## config.mk

```make
export PLATFORM = ihp-sg13g2
export DESIGN_NAME = exec_unit_flat
export DESIGN_NICKNAME = d
export VERILOG_FILES = /design/src/rtl/smolproc_pkg.sv /design/src/rtl/exec_unit_if.sv /design/src/rtl/alu8.sv /design/src/rtl/exec_unit.sv /design/src/flat_wrapper.sv
export SDC_FILE = /design/constraint.sdc
export NUM_CORES = 1
export LEC_CHECK = 0
export BUFFER_PORTS_ARGS = -buffer_cell sg13g2_buf_2
export CORE_MARGIN = 24
export CORE_UTILIZATION = 60
export CTS_BUF_LIST = sg13g2_buf_4 sg13g2_buf_8
export DETAILED_ROUTE_END_ITERATION = 8
export PLACE_DENSITY = 0.87
export SETUP_SLACK_MARGIN = 0.1
export SYNTH_ARGS = -nofsm -noshare
export SYNTH_HDL_FRONTEND = slang
export SYNTH_SLANG_ARGS = --single-unit
```

## constraint.sdc

```tcl
create_clock -name clk -period 2.96 [get_ports clk]
set_input_delay 0.888 -clock clk [delete_from_list [all_inputs] [get_ports clk]]
set_output_delay 0.888 -clock clk [all_outputs]
set_load 0.01 [all_outputs]
```

## src/rtl/smolproc_pkg.sv

```systemverilog
// Shared types for the smolproc execution unit: opcodes, FSM states, captured-op payload
// and opcode-class helpers.
package smolproc_pkg;

  localparam int unsigned DATA_W = 8;
  localparam int unsigned ADDR_W = 2;
  localparam int unsigned MUL_W  = 2 * DATA_W;
  localparam int unsigned CNT_W  = 3;

  typedef enum logic [3:0] {
    OP_NOP = 4'd0,  OP_MOV = 4'd1,  OP_LDI = 4'd2,  OP_ADD = 4'd3,
    OP_SUB = 4'd4,  OP_AND = 4'd5,  OP_OR  = 4'd6,  OP_XOR = 4'd7,
    OP_NOT = 4'd8,  OP_SHL = 4'd9,  OP_SHR = 4'd10, OP_CMP = 4'd11,
    OP_MUL = 4'd12, OP_R13 = 4'd13, OP_R14 = 4'd14, OP_R15 = 4'd15
  } opcode_e;

  typedef enum logic [1:0] {
    ST_IDLE = 2'd0,
    ST_EXEC = 2'd1,
    ST_WB   = 2'd2
  } exec_state_e;

  typedef struct packed {
    opcode_e             code;
    logic [ADDR_W-1:0]   rd;
    logic [DATA_W-1:0]   imm;
    logic                use_imm;
  } op_t;

  function automatic logic uses_a(opcode_e op);
    return (op == OP_MOV) || ((op >= OP_ADD) && (op <= OP_CMP)) || (op == OP_MUL);
  endfunction

  function automatic logic uses_b(opcode_e op);
    return ((op >= OP_ADD) && (op <= OP_XOR)) || (op == OP_CMP) || (op == OP_MUL);
  endfunction

  function automatic logic writes_rd(opcode_e op);
    return (op == OP_MOV) || (op == OP_LDI) || ((op >= OP_ADD) && (op <= OP_SHR)) || (op == OP_MUL);
  endfunction

  function automatic logic has_flags(opcode_e op);
    return (op >= OP_MOV) && (op <= OP_MUL);
  endfunction

  function automatic logic sets_carry(opcode_e op);
    return (op == OP_ADD) || (op == OP_SUB) || (op == OP_CMP) ||
           (op == OP_SHL) || (op == OP_SHR) || (op == OP_MUL);
  endfunction

endpackage

```

## src/rtl/exec_unit_if.sv

```systemverilog
// Operation handshake plus register-file read/write ports of the execution unit.
interface exec_unit_if
  import smolproc_pkg::*;
();
  logic              op_valid;
  logic              op_ready;
  logic [3:0]        op_code;
  logic [ADDR_W-1:0] op_rd;
  logic [ADDR_W-1:0] op_rs_a;
  logic [ADDR_W-1:0] op_rs_b;
  logic [DATA_W-1:0] op_imm;
  logic              op_use_imm;

  logic              rf_read_en_A;
  logic              rf_read_en_B;
  logic [ADDR_W-1:0] rf_addr_read_A;
  logic [ADDR_W-1:0] rf_addr_read_B;
  logic [DATA_W-1:0] rf_data_A;
  logic [DATA_W-1:0] rf_data_B;

  logic              rf_write_en;
  logic [ADDR_W-1:0] rf_addr_write;
  logic [DATA_W-1:0] rf_data_in;

  // Upstream / register-file side
  modport master (
    output op_valid, op_code, op_rd, op_rs_a, op_rs_b, op_imm, op_use_imm,
    output rf_data_A, rf_data_B,
    input  op_ready, rf_read_en_A, rf_read_en_B, rf_addr_read_A, rf_addr_read_B,
    input  rf_write_en, rf_addr_write, rf_data_in
  );

  // Execution-unit side
  modport slave (
    input  op_valid, op_code, op_rd, op_rs_a, op_rs_b, op_imm, op_use_imm,
    input  rf_data_A, rf_data_B,
    output op_ready, rf_read_en_A, rf_read_en_B, rf_addr_read_A, rf_addr_read_B,
    output rf_write_en, rf_addr_write, rf_data_in
  );
endinterface

```

## src/rtl/alu8.sv

```systemverilog
// Single-cycle 8-bit ALU; MUL is sequenced by the caller and yields zero here.
module alu8
  import smolproc_pkg::*;
(
  input  logic [DATA_W-1:0] a,
  input  logic [DATA_W-1:0] b,
  input  opcode_e           opcode,
  output logic [DATA_W-1:0] result,
  output logic              carry
);
  logic [DATA_W:0] sum;

  always_comb begin
    sum    = (DATA_W+1)'(a) + (DATA_W+1)'(b);
    result = '0;
    carry  = 1'b0;
    unique case (opcode)
      OP_MOV: result = a;
      OP_LDI: result = b;
      OP_ADD: begin result = sum[DATA_W-1:0]; carry = sum[DATA_W]; end
      OP_SUB,
      OP_CMP: begin result = a - b; carry = (a < b); end
      OP_AND: result = a & b;
      OP_OR:  result = a | b;
      OP_XOR: result = a ^ b;
      OP_NOT: result = ~a;
      OP_SHL: begin result = {a[DATA_W-2:0], 1'b0}; carry = a[DATA_W-1]; end
      OP_SHR: begin result = {1'b0, a[DATA_W-1:1]}; carry = a[0]; end
      default: ;
    endcase
  end
endmodule

```

## src/rtl/exec_unit.sv

```systemverilog
// Multi-cycle execution unit: IDLE accepts and reads operands, EXEC computes (8 cycles
// of shift-add for MUL), WB drives the registered write port for one cycle.
module exec_unit
  import smolproc_pkg::*;
(
  input  logic       clk,
  input  logic       sync_rst,
  exec_unit_if.slave bus,
  output logic       flag_z,
  output logic       flag_c,
  output logic       busy
);
  exec_state_e       state_q, state_d;
  op_t               op_q;
  opcode_e           in_code;
  logic [CNT_W-1:0]  cnt_q;
  logic [MUL_W-1:0]  acc_q, acc_sum, partial;
  logic [DATA_W-1:0] a_q, b_q, a_op, b_op, b_src, alu_res, res;
  logic              alu_carry, carry, first;
  logic              wr_en_q;
  logic [ADDR_W-1:0] wr_addr_q;
  logic [DATA_W-1:0] wr_data_q;

  assign in_code = opcode_e'(bus.op_code);

  always_ff @(posedge clk) begin
    if (sync_rst) state_q <= ST_IDLE;
    else          state_q <= state_d;
  end

  always_comb begin
    state_d = state_q;
    unique case (state_q)
      ST_IDLE: if (bus.op_valid) state_d = ST_EXEC;
      ST_EXEC: if ((op_q.code != OP_MUL) || (cnt_q == CNT_W'(7))) state_d = ST_WB;
      ST_WB:   state_d = ST_IDLE;
      default: state_d = ST_IDLE;
    endcase
  end

  always_comb begin
    bus.op_ready       = (state_q == ST_IDLE);
    busy               = (state_q != ST_IDLE);
    bus.rf_read_en_A   = 1'b0;
    bus.rf_read_en_B   = 1'b0;
    bus.rf_addr_read_A = bus.op_rs_a;
    bus.rf_addr_read_B = bus.op_rs_b;
    if ((state_q == ST_IDLE) && bus.op_valid && !sync_rst) begin
      bus.rf_read_en_A = uses_a(in_code);
      bus.rf_read_en_B = uses_b(in_code) && !bus.op_use_imm;
    end
  end

  assign bus.rf_write_en   = wr_en_q;
  assign bus.rf_addr_write = wr_addr_q;
  assign bus.rf_data_in    = wr_data_q;

  // Register-file data is only valid in the first EXEC cycle; MUL keeps a copy after that.
  assign first   = (cnt_q == '0);
  assign b_src   = (op_q.use_imm || (op_q.code == OP_LDI)) ? op_q.imm : bus.rf_data_B;
  assign a_op    = first ? bus.rf_data_A : a_q;
  assign b_op    = first ? b_src : b_q;
  assign partial = b_op[cnt_q] ? (MUL_W'(a_op) << cnt_q) : '0;
  assign acc_sum = acc_q + partial;

  alu8 u_alu (
    .a      (a_op),
    .b      (b_op),
    .opcode (op_q.code),
    .result (alu_res),
    .carry  (alu_carry)
  );

  assign res   = (op_q.code == OP_MUL) ? acc_sum[DATA_W-1:0] : alu_res;
  assign carry = (op_q.code == OP_MUL) ? (acc_sum[MUL_W-1:DATA_W] != '0) : alu_carry;

  always_ff @(posedge clk) begin
    if (sync_rst) begin
      op_q      <= '{code: OP_NOP, rd: '0, imm: '0, use_imm: 1'b0};
      cnt_q     <= '0;
      acc_q     <= '0;
      a_q       <= '0;
      b_q       <= '0;
      flag_z    <= 1'b0;
      flag_c    <= 1'b0;
      wr_en_q   <= 1'b0;
      wr_addr_q <= '0;
      wr_data_q <= '0;
    end else begin
      wr_en_q   <= 1'b0;
      wr_addr_q <= '0;
      wr_data_q <= '0;
      if ((state_q == ST_IDLE) && bus.op_valid) begin
        op_q  <= '{code: in_code, rd: bus.op_rd, imm: bus.op_imm, use_imm: bus.op_use_imm};
        cnt_q <= '0;
        acc_q <= '0;
      end
      if (state_q == ST_EXEC) begin
        if (op_q.code == OP_MUL) begin
          a_q   <= a_op;
          b_q   <= b_op;
          acc_q <= acc_sum;
          cnt_q <= cnt_q + CNT_W'(1);
        end
        // Results and flags land on the EXEC-to-WB edge.
        if (state_d == ST_WB) begin
          if (writes_rd(op_q.code)) begin
            wr_en_q   <= 1'b1;
            wr_addr_q <= op_q.rd;
            wr_data_q <= res;
          end
          if (has_flags(op_q.code))  flag_z <= (res == '0);
          if (sets_carry(op_q.code)) flag_c <= carry;
        end
      end
    end
  end
endmodule

```

## src/flat_wrapper.sv

```systemverilog
// flat-port wrapper written by rule: the top's interface ports become plain ports
module exec_unit_flat import smolproc_pkg::*;
  (clk, sync_rst, flag_z, flag_c, busy, bus_op_valid, bus_op_code, bus_op_rd, bus_op_rs_a, bus_op_rs_b, bus_op_imm, bus_op_use_imm, bus_rf_data_A, bus_rf_data_B, bus_op_ready, bus_rf_read_en_A, bus_rf_read_en_B, bus_rf_addr_read_A, bus_rf_addr_read_B, bus_rf_write_en, bus_rf_addr_write, bus_rf_data_in);
  exec_unit_if bus_i ();
  input  logic clk;
  input  logic sync_rst;
  output logic flag_z;
  output logic flag_c;
  output logic busy;
  input wire logic [$bits(bus_i.op_valid)-1:0] bus_op_valid;
  input wire logic [$bits(bus_i.op_code)-1:0] bus_op_code;
  input wire logic [$bits(bus_i.op_rd)-1:0] bus_op_rd;
  input wire logic [$bits(bus_i.op_rs_a)-1:0] bus_op_rs_a;
  input wire logic [$bits(bus_i.op_rs_b)-1:0] bus_op_rs_b;
  input wire logic [$bits(bus_i.op_imm)-1:0] bus_op_imm;
  input wire logic [$bits(bus_i.op_use_imm)-1:0] bus_op_use_imm;
  input wire logic [$bits(bus_i.rf_data_A)-1:0] bus_rf_data_A;
  input wire logic [$bits(bus_i.rf_data_B)-1:0] bus_rf_data_B;
  output wire logic [$bits(bus_i.op_ready)-1:0] bus_op_ready;
  output wire logic [$bits(bus_i.rf_read_en_A)-1:0] bus_rf_read_en_A;
  output wire logic [$bits(bus_i.rf_read_en_B)-1:0] bus_rf_read_en_B;
  output wire logic [$bits(bus_i.rf_addr_read_A)-1:0] bus_rf_addr_read_A;
  output wire logic [$bits(bus_i.rf_addr_read_B)-1:0] bus_rf_addr_read_B;
  output wire logic [$bits(bus_i.rf_write_en)-1:0] bus_rf_write_en;
  output wire logic [$bits(bus_i.rf_addr_write)-1:0] bus_rf_addr_write;
  output wire logic [$bits(bus_i.rf_data_in)-1:0] bus_rf_data_in;
  assign bus_i.op_valid = bus_op_valid;
  assign bus_i.op_code = bus_op_code;
  assign bus_i.op_rd = bus_op_rd;
  assign bus_i.op_rs_a = bus_op_rs_a;
  assign bus_i.op_rs_b = bus_op_rs_b;
  assign bus_i.op_imm = bus_op_imm;
  assign bus_i.op_use_imm = bus_op_use_imm;
  assign bus_i.rf_data_A = bus_rf_data_A;
  assign bus_i.rf_data_B = bus_rf_data_B;
  assign bus_op_ready = bus_i.op_ready;
  assign bus_rf_read_en_A = bus_i.rf_read_en_A;
  assign bus_rf_read_en_B = bus_i.rf_read_en_B;
  assign bus_rf_addr_read_A = bus_i.rf_addr_read_A;
  assign bus_rf_addr_read_B = bus_i.rf_addr_read_B;
  assign bus_rf_write_en = bus_i.rf_write_en;
  assign bus_rf_addr_write = bus_i.rf_addr_write;
  assign bus_rf_data_in = bus_i.rf_data_in;
  exec_unit u_core (.clk(clk), .sync_rst(sync_rst), .bus(bus_i), .flag_z(flag_z), .flag_c(flag_c), .busy(busy));
endmodule
```

==> results.md, run 1 <==
* Data arrival at the endpoint of the critical path at 2.88 ns
* Later-pin clock latency in the skew report at 0.23 ns
* Startpoint of the worst hold path: u_core.op_q[9]$_SDFFE_PP0P_
* Core footprint at 18900 sq um
* Chain of cells forming the critical path: buf_2 -> mux2_1 -> o21ai_1 -> buf_2 -> nor3_2 -> or4_1 -> a221oi_1 -> nor3_1 -> a21oi_1 -> or4_1 -> nand4_1 -> nor3_1 -> mux2_1 -> and4_1 -> a21oi_1
* Pins over their fanout limit at 1
* Tightest Hold Check Type: flop to flop
* Slew Limit Fails at 0
* Setup-violating endpoint count in the final report at 0
* Number of detailed-route iterations in the first pass at 5
* CP Capture Type: flop
* Share of the core filled with cells at 68.2%
* TritonCTS Buffers at 17
* CTS root buf: sg13g2_buf_8
* Count of inserted antenna diode cells at 0
* H-tree depth reported by CTS at 4
* Clock slew seen by the registers of the worst setup and hold paths at 0.03 ns
* Io pins at 59
* Leakage power summed over all cells at 423 nW
* Setup TNS at 0 ns
* Distinct cell type count after synthesis at 38
* Startpoint type of the worst setup path: primary input
* Maximum number of pins on one net before global-route repair at 17
* Final Wtd Congestion at 0.504
* Routed length per placed instance at 24.8 microns
* Data required time at the worst endpoint at 3.06 ns
* Unrepaired setup endpoints after global routing: true
* Proportion of layout cells with a drive suffix above 1 at 7.93%
* Reg2reg setup slack at 0.25 ns
* Die area at 35100 sq um
* Main flop type after synthesis: sg13g2_dfrbpq_1
* R2R depth at 15
* Hold Vio Cnt, Final at 0
* CTS tree: built
* Combined area of all synthesized cells at 11700 sq um
* Power Total at 2.28 mW
* DRC violation total after the first TritonRoute iteration at 637
* Sinks on Clock Net at 65
* Number of inserted filler cells in the final layout at 1028
* Largest cells by area after synthesis: sg13g2_dfrbpq_1 27%, sg13g2_nand2_1 7.8%, sg13g2_a21oi_1 7.0%
* Floorplan row count at 36
* Initial cell density of the core at 61.5%
* Setup crit start: bus_rf_data_A[1]
* Total half-perimeter wirelength after legalization and detailed placement at 21.1 mm
* Initial antenna violation count at 0
* Number of cells on the worst hold path at 1
* Proportion of synthesized chip area in sequential cells at 27.3%
* Reg2reg end: u_core.flag_c$_SDFFE_PP0P_
* Slew at the pin closest to its max-slew limit at 0.491 ns
* Power per Cell Area at 176 nW/um^2
* FF-to-FF Start: u_core.cnt_q[2]$_SDFF_PP0_
* Mean instance size in the synthesized netlist at 12.3 sq um
* Vias in the first global route at 6535
* Final instance area at 12900 sq um
* Tmin final at 2.77 ns
* Layout net count at 1110
* Largest stage delay, worst path at 0.22 ns
* Slew margin rel. at 80.4%
* Routed wire length at 26.9 mm
* Flip-flop and latch count after synthesis at 65
* # Taps at 0
* Maximum fanout along the worst path at 3
* Commonest cells after routing, fill and taps aside: 125 x sg13g2_nand2_1, 95 x sg13g2_nor2_1, 90 x sg13g2_a21oi_1
* Total grt overflow at 0
* Outcome: complete, but fails checks
* DR DRC count at 0
* Violated checks: fanout limit
* Via/cell ratio at 6.57
* Die width at 187 microns
* Period utilisation layout at 93.7%
* Max-capacitance violation count at 0
* Port bufs at 50
* ANT nets after route at 0
* Synthesized instance count at 944
* Worst setup path category: primary input to flop
* Die outline height at 187 microns
* Hold-fix buffer count after cts at 0
* Cell taking the most area after synthesis: sg13g2_dfrbpq_1
* Total vias in the final route at 7127
* Slowest stage cell on the critical path: sg13g2_nand4_1
* Commonest non-fill, non-tap cell in the layout: sg13g2_nand2_1
* Area fraction of the dominant cell type after synthesis at 27.3%
* Hold worst-path end: u_core.bus.rf_addr_write[0]$_SDFF_PP0_
* Area after detailed placement at 12400 sq um
* Worst Clk Skew at 0.00626 ns
* Wire length of the first global-routing pass at 42.4 mm
* Layout overhead on the synthesized area at 10.9%
* All-layer global routing usage at 10.1%
* Buffer depth of the longest clock path at 2
* Top achievable clock speed at 360 MHz
* Max VDD drop at 7110 uV
* Number of warnings reported in the yosys synthesis log at 1
registers in the layout, summed over array words and instances, names as in the netlist:
register,count
u_core.op_q,15
u_core.flag_c,1
u_core.cnt_q,3
u_core.a_q,8
u_core.bus.rf_addr_write,2
u_core.bus.rf_write_en,1
u_core.acc_q,16
u_core.state_q,2
u_core.flag_z,1
u_core.b_q,8
u_core.bus.rf_data_in,8
where the power goes:
part	switching (mW)	total [mW]	internal, mW
clock	0.287	0.720	0.433
combinational	0.216	0.345	0.128
sequential	0.00585	1.22	1.21
total	0.509	2.28	1.77
through the flow:
step | instances | hold slack, ns | setup WS, ns
CTS | 1076 | 0.274 | 0.247
global placement | 1044 | 0.256 | 0.0761
floorplan | 1008 | 0.255 | 0.160
detailed placement | 1044 | 0.263 | 0.00399
global route | 1085 | 0.282 | 0.0357
finish | 1085 | 0.273 | 0.186
kinds of logic (layout without fill, tap and decap cells):
kind of cell | count (synthesis) | in the layout | share of synthesized area, %
other | 1 | 65 | 0.0623
AOI/OAI and AO/OA | 229 | 229 | 19.6
and+or+nand+nor | 437 | 437 | 32.6
DFF | 65 | 65 | 27.3
xor gates and xnor gates | 35 | 35 | 4.36
muxes | 45 | 45 | 7.35
buffers and inverters | 132 | 209 | 8.72
synth_stat cells (24+ instances only):
cell type / instances
sg13g2_nor3_1: 35
sg13g2_a22oi_1: 32
sg13g2_inv_1: 37
sg13g2_and2_1: 37
sg13g2_nand2_1: 125
sg13g2_a21oi_1: 90
sg13g2_nand3_1: 41
sg13g2_xnor2_1: 24
sg13g2_dfrbpq_1: 65
sg13g2_o21ai_1: 75
sg13g2_mux2_1: 43
sg13g2_nor2_1: 95
sg13g2_buf_1: 70
worst max-delay path, delay by kind of cell:
family | cells | cell delay (ns)
AND/OR/NAND/NOR | 7 | 1.01
AO/OA/AOI/OAI | 4 | 0.54
multiplexers | 2 | 0.24
buffers and inverters | 2 | 0.18
worst max-delay path by stage:
stage | end | slack, ns
global route | u_core.flag_c$_SDFFE_PP0P_ | 0.04
detailed placement | u_core.acc_q[14]$_SDFF_PP0_ | 0.004
finish | u_core.flag_c$_SDFFE_PP0P_ | 0.19
global placement | u_core.flag_c$_SDFFE_PP0P_ | 0.08
floorplan | u_core.acc_q[14]$_SDFF_PP0_ | 0.16
CTS | u_core.flag_c$_SDFFE_PP0P_ | 0.25
layout make-up:
class	instances	area, sq um	area share [%]
tie	65	472	3.65
clock buffer	17	401	3.10
clock inverter	15	81.6	0.632
inverter	38	209	1.61
multi-input combinational	746	7450	57.6
timing repair buffer	139	1130	8.73
sequential	65	3180	24.6
repair_timing:
item,4_1_cts,5_1_grt
setup endpoints to repair,0,4
gates resized for setup,0,4
setup buffers,0,9
layer usage:
| layer | GRT usage [%] | up-vias | wire length [microns] | part of all wire [%] |
|---|---|---|---|---|
| Metal3 | 14.0 | 447 | 10600 | 40 |
| Metal4 | 0.895 | 5 | 2760 | 10 |
| Metal1 | - | 3500 | - | - |
| Metal2 | 27.0 | 3175 | 13400 | 50 |
| Metal5 | 0 | - | 35 | 0.13 |
Power figures use the tool's default switching activity.
==> run 2, diff against run 1 <==
Settings changed: CORE_ASPECT_RATIO set to 0.8, PLACE_DENSITY 0.87 to 0.8.
==> results.md, run 2 (synthesis results as in run 1) <==
* Outcome: complete, but fails checks
* Violated checks: fanout limit
* Floorplan row count at 32
* Worst hold slack at 0.278 ns
* Io pins at 59
* Placed Instances at 1049
* Final Wtd Congestion at 0.513
* Post-Layout Cell Count at 1088
* Final instance area at 13000 sq um
* Slew margin rel. at 82.7%
* Data required time at the worst endpoint at 3.07 ns
* Largest registers: u_core.acc_q: 16 flops, u_core.op_q: 15 flops
* Die outline height at 173 microns
* All-layer global routing usage at 10.2%
* Total half-perimeter wirelength after legalization and detailed placement at 21.3 mm
* Port bufs at 50
* CTS root buf: sg13g2_buf_8
* Vias in the first global route at 6893
* Register with the most flip-flops: u_core.acc_q
* FF-to-FF Start: u_core.cnt_q[2]$_SDFF_PP0_
* Slew Limit Fails at 0
* Worst setup path category: primary input to flop
* # Taps at 0
* Clock slew seen by the registers of the worst setup and hold paths at 0.03 ns
* ANT nets after route at 0
* Data arrival at the endpoint of the critical path at 2.88 ns
* Top achievable clock speed at 361 MHz
* Initial antenna violation count at 0
* Commonest non-fill, non-tap cell in the layout: sg13g2_nand2_1
* Sinks on Clock Net at 65
* Maximum number of pins on one net before global-route repair at 17
* Die area at 35200 sq um
* Pins over their fanout limit at 1
* Die width at 204 microns
* Count of inserted antenna diode cells at 0
* Unrepaired setup endpoints after global routing: false
* Later-pin clock latency in the skew report at 0.23 ns
* Slew at the pin closest to its max-slew limit at 0.433 ns
* Number of detailed-route iterations in the first pass at 5
* Worst Clk Skew at 0.00484 ns
* Setup-violating endpoint count in the final report at 0
* Power per Cell Area at 176 nW/um^2
* Startpoint of the worst hold path: u_core.op_q[10]$_SDFFE_PP0P_
* Total vias in the final route at 6915
* Number of inserted filler cells in the final layout at 1001
* Buffer depth of the longest clock path at 2
* Number of flip-flops in the largest register at 16
* TritonCTS Buffers at 17
* DRC violation total after the first TritonRoute iteration at 546
* Leakage power summed over all cells at 422 nW
* Total grt overflow at 0
* Area after detailed placement at 12400 sq um
* Power Total at 2.29 mW
* Wire length on Metal4 at 1.36 mm
* Tightest Hold Check Type: flop to flop
* WL Metal2 at 11.9 mm
* Minimum setup slack after placement at 0.0156 ns
* Maximum fanout along the worst path at 4
* Startpoint type of the worst setup path: primary input
* Max-capacitance violation count at 0
* Period utilisation layout at 93.5%
* Initial cell density of the core at 62.0%
* Commonest cells after routing, fill and taps aside: 125 x sg13g2_nand2_1, 95 x sg13g2_nor2_1, 90 x sg13g2_a21oi_1
* Via/cell ratio at 6.36
* Setup crit start: bus_rf_data_A[1]
* Wire length of the first global-routing pass at 42.1 mm
* Max VDD drop at 2750 uV
* Tmin final at 2.77 ns
* CP Capture Type: flop
* DR DRC count at 0
* Routed wire length at 27.0 mm
* Hold-fix buffer count after cts at 0
* Topmost layer with routed signal wires: Metal5
* Layout overhead on the synthesized area at 11.2%
* Core footprint at 18800 sq um
* H-tree depth reported by CTS at 4
* Hold Vio Cnt, Final at 0
* CTS tree: built
* Layout net count at 1113
* Routed length per placed instance at 24.8 microns
* Worst-case setup margin in the final layout at 0.192 ns
* Share of the core filled with cells at 68.9%
* Total Metal3 wirelength after detailed routing at 13.6 mm
* Proportion of layout cells with a drive suffix above 1 at 7.90%
* Setup TNS at 0 ns
## run 2: critical path, stage by stage
cell and delay (ns):
sg13g2_buf_2 0.06, sg13g2_mux2_1 0.12, sg13g2_o21ai_1 0.17, sg13g2_nor3_1 0.09, sg13g2_or4_1 0.21, sg13g2_a221oi_1 0.21, sg13g2_o21ai_1 0.14, sg13g2_buf_1 0.12
sg13g2_and3_1 0.10, sg13g2_o21ai_1 0.11, sg13g2_a22oi_1 0.14, sg13g2_xor2_1 0.14, sg13g2_mux2_1 0.18, sg13g2_and4_1 0.14, sg13g2_a21oi_1 0.06
## run 2: per-layer routing
layer,global-route usage [%],vias to the layer above
Metal2,22.5,3123
Metal5,0,-
Metal4,0.336,16
Metal3,18.6,270
Metal1,-,3506
## run 2: where the power goes
part / switching [mW] / internal (mW)
logic: 0.223 / 0.130
registers: 0.00694 / 1.21
clock network: 0.285 / 0.433
total: 0.515 / 1.77
## run 2: area by class of cell
cell class              count  area (sq um)  area share [%]
repair buffers            142          1160            8.95
clock buffers              17           401            3.09
inverters                  38           209            1.61
clock inverters            15          81.6           0.630
tie cells                  65           472            3.64
multi-input cells         746          7460            57.5
flip-flops and latches     65          3180            24.6
## run 2: what timing repair did
action / 4_1_cts / 5_1_grt
resized for setup: 0 / 3
setup endpoints to repair: 0 / 5
setup buffers: 0 / 7
## run 2: worst paths after layout
kind	to	slack, ns	depth (start not counted)
hold / removal	u_core.bus.rf_addr_write[1]$_SDFF_PP0_	0.28	1
setup reg to reg	u_core.flag_c$_SDFFE_PP0P_	0.30	16
hold reg to reg	u_core.bus.rf_addr_write[1]$_SDFF_PP0_	0.28	1
setup / recovery	u_core.flag_c$_SDFFE_PP0P_	0.19	15
==> run 3, diff against run 2 <==
Settings changed: REMOVE_ABC_BUFFERS set to 1.
==> results.md, run 3 (synthesis results as in run 1) <==
* Layout overhead on the synthesized area at 12.0%
* Die outline height at 173 microns
* All-layer global routing usage at 10.2%
* Slew Limit Fails at 0
* Vias in the first global route at 6837
* Minimum setup slack after placement at -0.0539 ns
* Final instance area at 13100 sq um
* Worst Clk Skew at 0.00220 ns
* Count of cell instances traversed by the critical path at 14
* Sw Share at 22.4%
* Slew at the pin closest to its max-slew limit at 0.450 ns
* Largest registers: u_core.acc_q: 16 flops, u_core.op_q: 15 flops
* Buffer depth of the longest clock path at 2
* Violated checks: fanout limit
* Worst setup path category: primary input to flop
* DR DRC count at 0
* Routed length per placed instance at 24.3 microns
* Setup crit start: bus_rf_data_A[1]
* CTS root buf: sg13g2_buf_8
* Number of detailed-route iterations in the first pass at 5
* Count of inserted antenna diode cells at 0
* Worst hold slack at 0.270 ns
* WL Metal2 at 11.8 mm
* Top achievable clock speed at 358 MHz
* ANT nets after route at 0
* Commonest non-fill, non-tap cell in the layout: sg13g2_nand2_1
* CP Capture Type: flop
* Switching Power at 0.513 mW
* R2R depth at 16
* Routed wire length at 26.7 mm
* Tmin final at 2.80 ns
* Setup-violating endpoint count in the final report at 0
* Placed Instances at 1048
* Proportion of layout cells with a drive suffix above 1 at 7.76%
* Data required time at the worst endpoint at 3.04 ns
* Worst-case setup margin in the final layout at 0.163 ns
* Data arrival at the endpoint of the critical path at 2.88 ns
* Total Metal3 wirelength after detailed routing at 13.3 mm
* CTS tree: built
* DRC violation total after the first TritonRoute iteration at 599
* Leakage power summed over all cells at 412 nW
* Via/cell ratio at 6.38
* Final Wtd Congestion at 0.533
* Sinks on Clock Net at 65
* Chain of cells forming the critical path: buf_16 -> mux2_1 -> o21ai_1 -> nor3_2 -> or4_1 -> a221oi_1 -> o21ai_1 -> and2_1 -> and4_2 -> nor3_2 -> nand3b_1 -> nand4_1 -> or2_1 -> a221oi_1
* Crit-path leading delay family: simple AND/OR/NAND/NOR gates
* Power per Cell Area at 175 nW/um^2
* H-tree depth reported by CTS at 4
* Initial cell density of the core at 62.0%
* Hold Vio Cnt, Final at 0
* Max-capacitance violation count at 0
* Commonest cells after routing, fill and taps aside: 125 x sg13g2_nand2_1, 96 x sg13g2_buf_1, 95 x sg13g2_nor2_1
* Core footprint at 18800 sq um
* TritonCTS Buffers at 17
* Reg2reg end: u_core.flag_c$_SDFFE_PP0P_
* Post-Layout Cell Count at 1096
* Pins over their fanout limit at 1
* Max VDD drop at 3360 uV
* Number of buffer and inverter instances along the worst setup path at 1
* Total vias in the final route at 6997
* Die area at 35200 sq um
* Period utilisation layout at 94.5%
* Die width at 204 microns
* Maximum number of pins on one net before global-route repair at 17
* Unrepaired setup endpoints after global routing: true
* Total grt overflow at 0
* Io pins at 59
* Cell internal pwr at 1.77 mW
* Startpoint type of the worst setup path: primary input
* Clock slew seen by the registers of the worst setup and hold paths at 0.03 ns
* Tightest Hold Check Type: flop to flop
* Slowest stage cell on the critical path: sg13g2_nor3_2
* Outcome: complete, but fails checks
* Register with the most flip-flops: u_core.acc_q
* Number of flip-flops in the largest register at 16
* Port bufs at 50
* Total half-perimeter wirelength after legalization and detailed placement at 21.3 mm
* FF-to-FF Start: u_core.cnt_q[0]$_SDFF_PP0_
* Largest stage delay, worst path at 0.23 ns
* Sequential group share of total power at 53.2%
* Setup TNS at 0 ns
* Power Total at 2.29 mW
* Layout net count at 1121
* Destination of the critical timing path: u_core.acc_q[14]$_SDFF_PP0_
* Initial antenna violation count at 0
* Relative contribution of combinational cells to total power at 15.2%
* # Taps at 0
* Maximum fanout along the worst path at 8
* Wire length of the first global-routing pass at 42.3 mm
* Wire length on Metal4 at 1.47 mm
* Slew margin rel. at 82.1%
* Share of the core filled with cells at 69.4%
* Reg2reg setup slack at 0.30 ns
* Floorplan row count at 32
* Clk network pwr share at 31.6%
* Later-pin clock latency in the skew report at 0.23 ns
* Area after detailed placement at 12400 sq um
-- run 3: changes by cell type in the layout (fill, tap and decap cells not counted), sizes merged --
cell  before  now
buf      159  167
-- run 3: layout make-up --
class | instances | area [sq um]
multi-input cells | 746 | 7470
flip-flops and latches | 65 | 3180
clock buffers | 17 | 401
inverters | 38 | 209
tie cells | 65 | 472
clock inverters | 15 | 81.6
fillers | 1013 | 5760
repair buffers | 150 | 1240
-- run 3: worst min path at each step --
stage / start / to / slack [ns] / cells after the start
floorplan: u_core.op_q[9]$_SDFFE_PP0P_ / u_core.bus.rf_addr_write[0]$_SDFF_PP0_ / 0.25 / 1
global placement: u_core.op_q[9]$_SDFFE_PP0P_ / u_core.bus.rf_addr_write[0]$_SDFF_PP0_ / 0.26 / 1
detailed placement: u_core.op_q[10]$_SDFFE_PP0P_ / u_core.bus.rf_addr_write[1]$_SDFF_PP0_ / 0.26 / 1
CTS: u_core.op_q[10]$_SDFFE_PP0P_ / u_core.bus.rf_addr_write[1]$_SDFF_PP0_ / 0.27 / 1
global route: u_core.op_q[10]$_SDFFE_PP0P_ / u_core.bus.rf_addr_write[1]$_SDFF_PP0_ / 0.28 / 1
finish: u_core.op_q[10]$_SDFFE_PP0P_ / u_core.bus.rf_addr_write[1]$_SDFF_PP0_ / 0.27 / 1
-- run 3: what timing repair did --
item	4_1_cts	5_1_grt
hold buffers	0	0
resized for setup	0	5
endpoints found under the setup margin	0	6
setup buffers	0	16
-- run 3: per-layer routing --
| layer | part of all wire [%] | track usage (%) | up-vias |
|---|---|---|---|
| Metal1 | - | - | 3525 |
| Metal5 | 0.17 | 0 | - |
| Metal4 | 5.5 | 0.207 | 10 |
| Metal3 | 50 | 18.2 | 262 |
| Metal2 | 44 | 23.1 | 3200 |
-- run 3: worst reg2reg max path, stage delays in order (launching register included) --
cell and delay (ns):
sg13g2_dfrbpq_1 0.27, sg13g2_buf_1 0.22, sg13g2_nor2b_2 0.22, sg13g2_a22oi_1 0.18, sg13g2_buf_1 0.11, sg13g2_a221oi_1 0.15, sg13g2_a221oi_1 0.14, sg13g2_o21ai_1 0.14
sg13g2_buf_1 0.09, sg13g2_buf_1 0.09, sg13g2_and4_1 0.16, sg13g2_o21ai_1 0.06, sg13g2_a22oi_1 0.14, sg13g2_xor2_1 0.20, sg13g2_mux2_1 0.20, sg13g2_and4_1 0.09
sg13g2_a21oi_1 0.07
-- run 3: power by group through the flow --
stage	Combinational (mW)	Clock [mW]	Sequential, mW
after global routing	0.386	0.777	1.22
after global placement	0.331	0	1.23
final	0.348	0.721	1.22
after CTS	0.336	0.732	1.22
after floorplan	0.216	0	1.23
after detailed placement	0.334	0	1.23
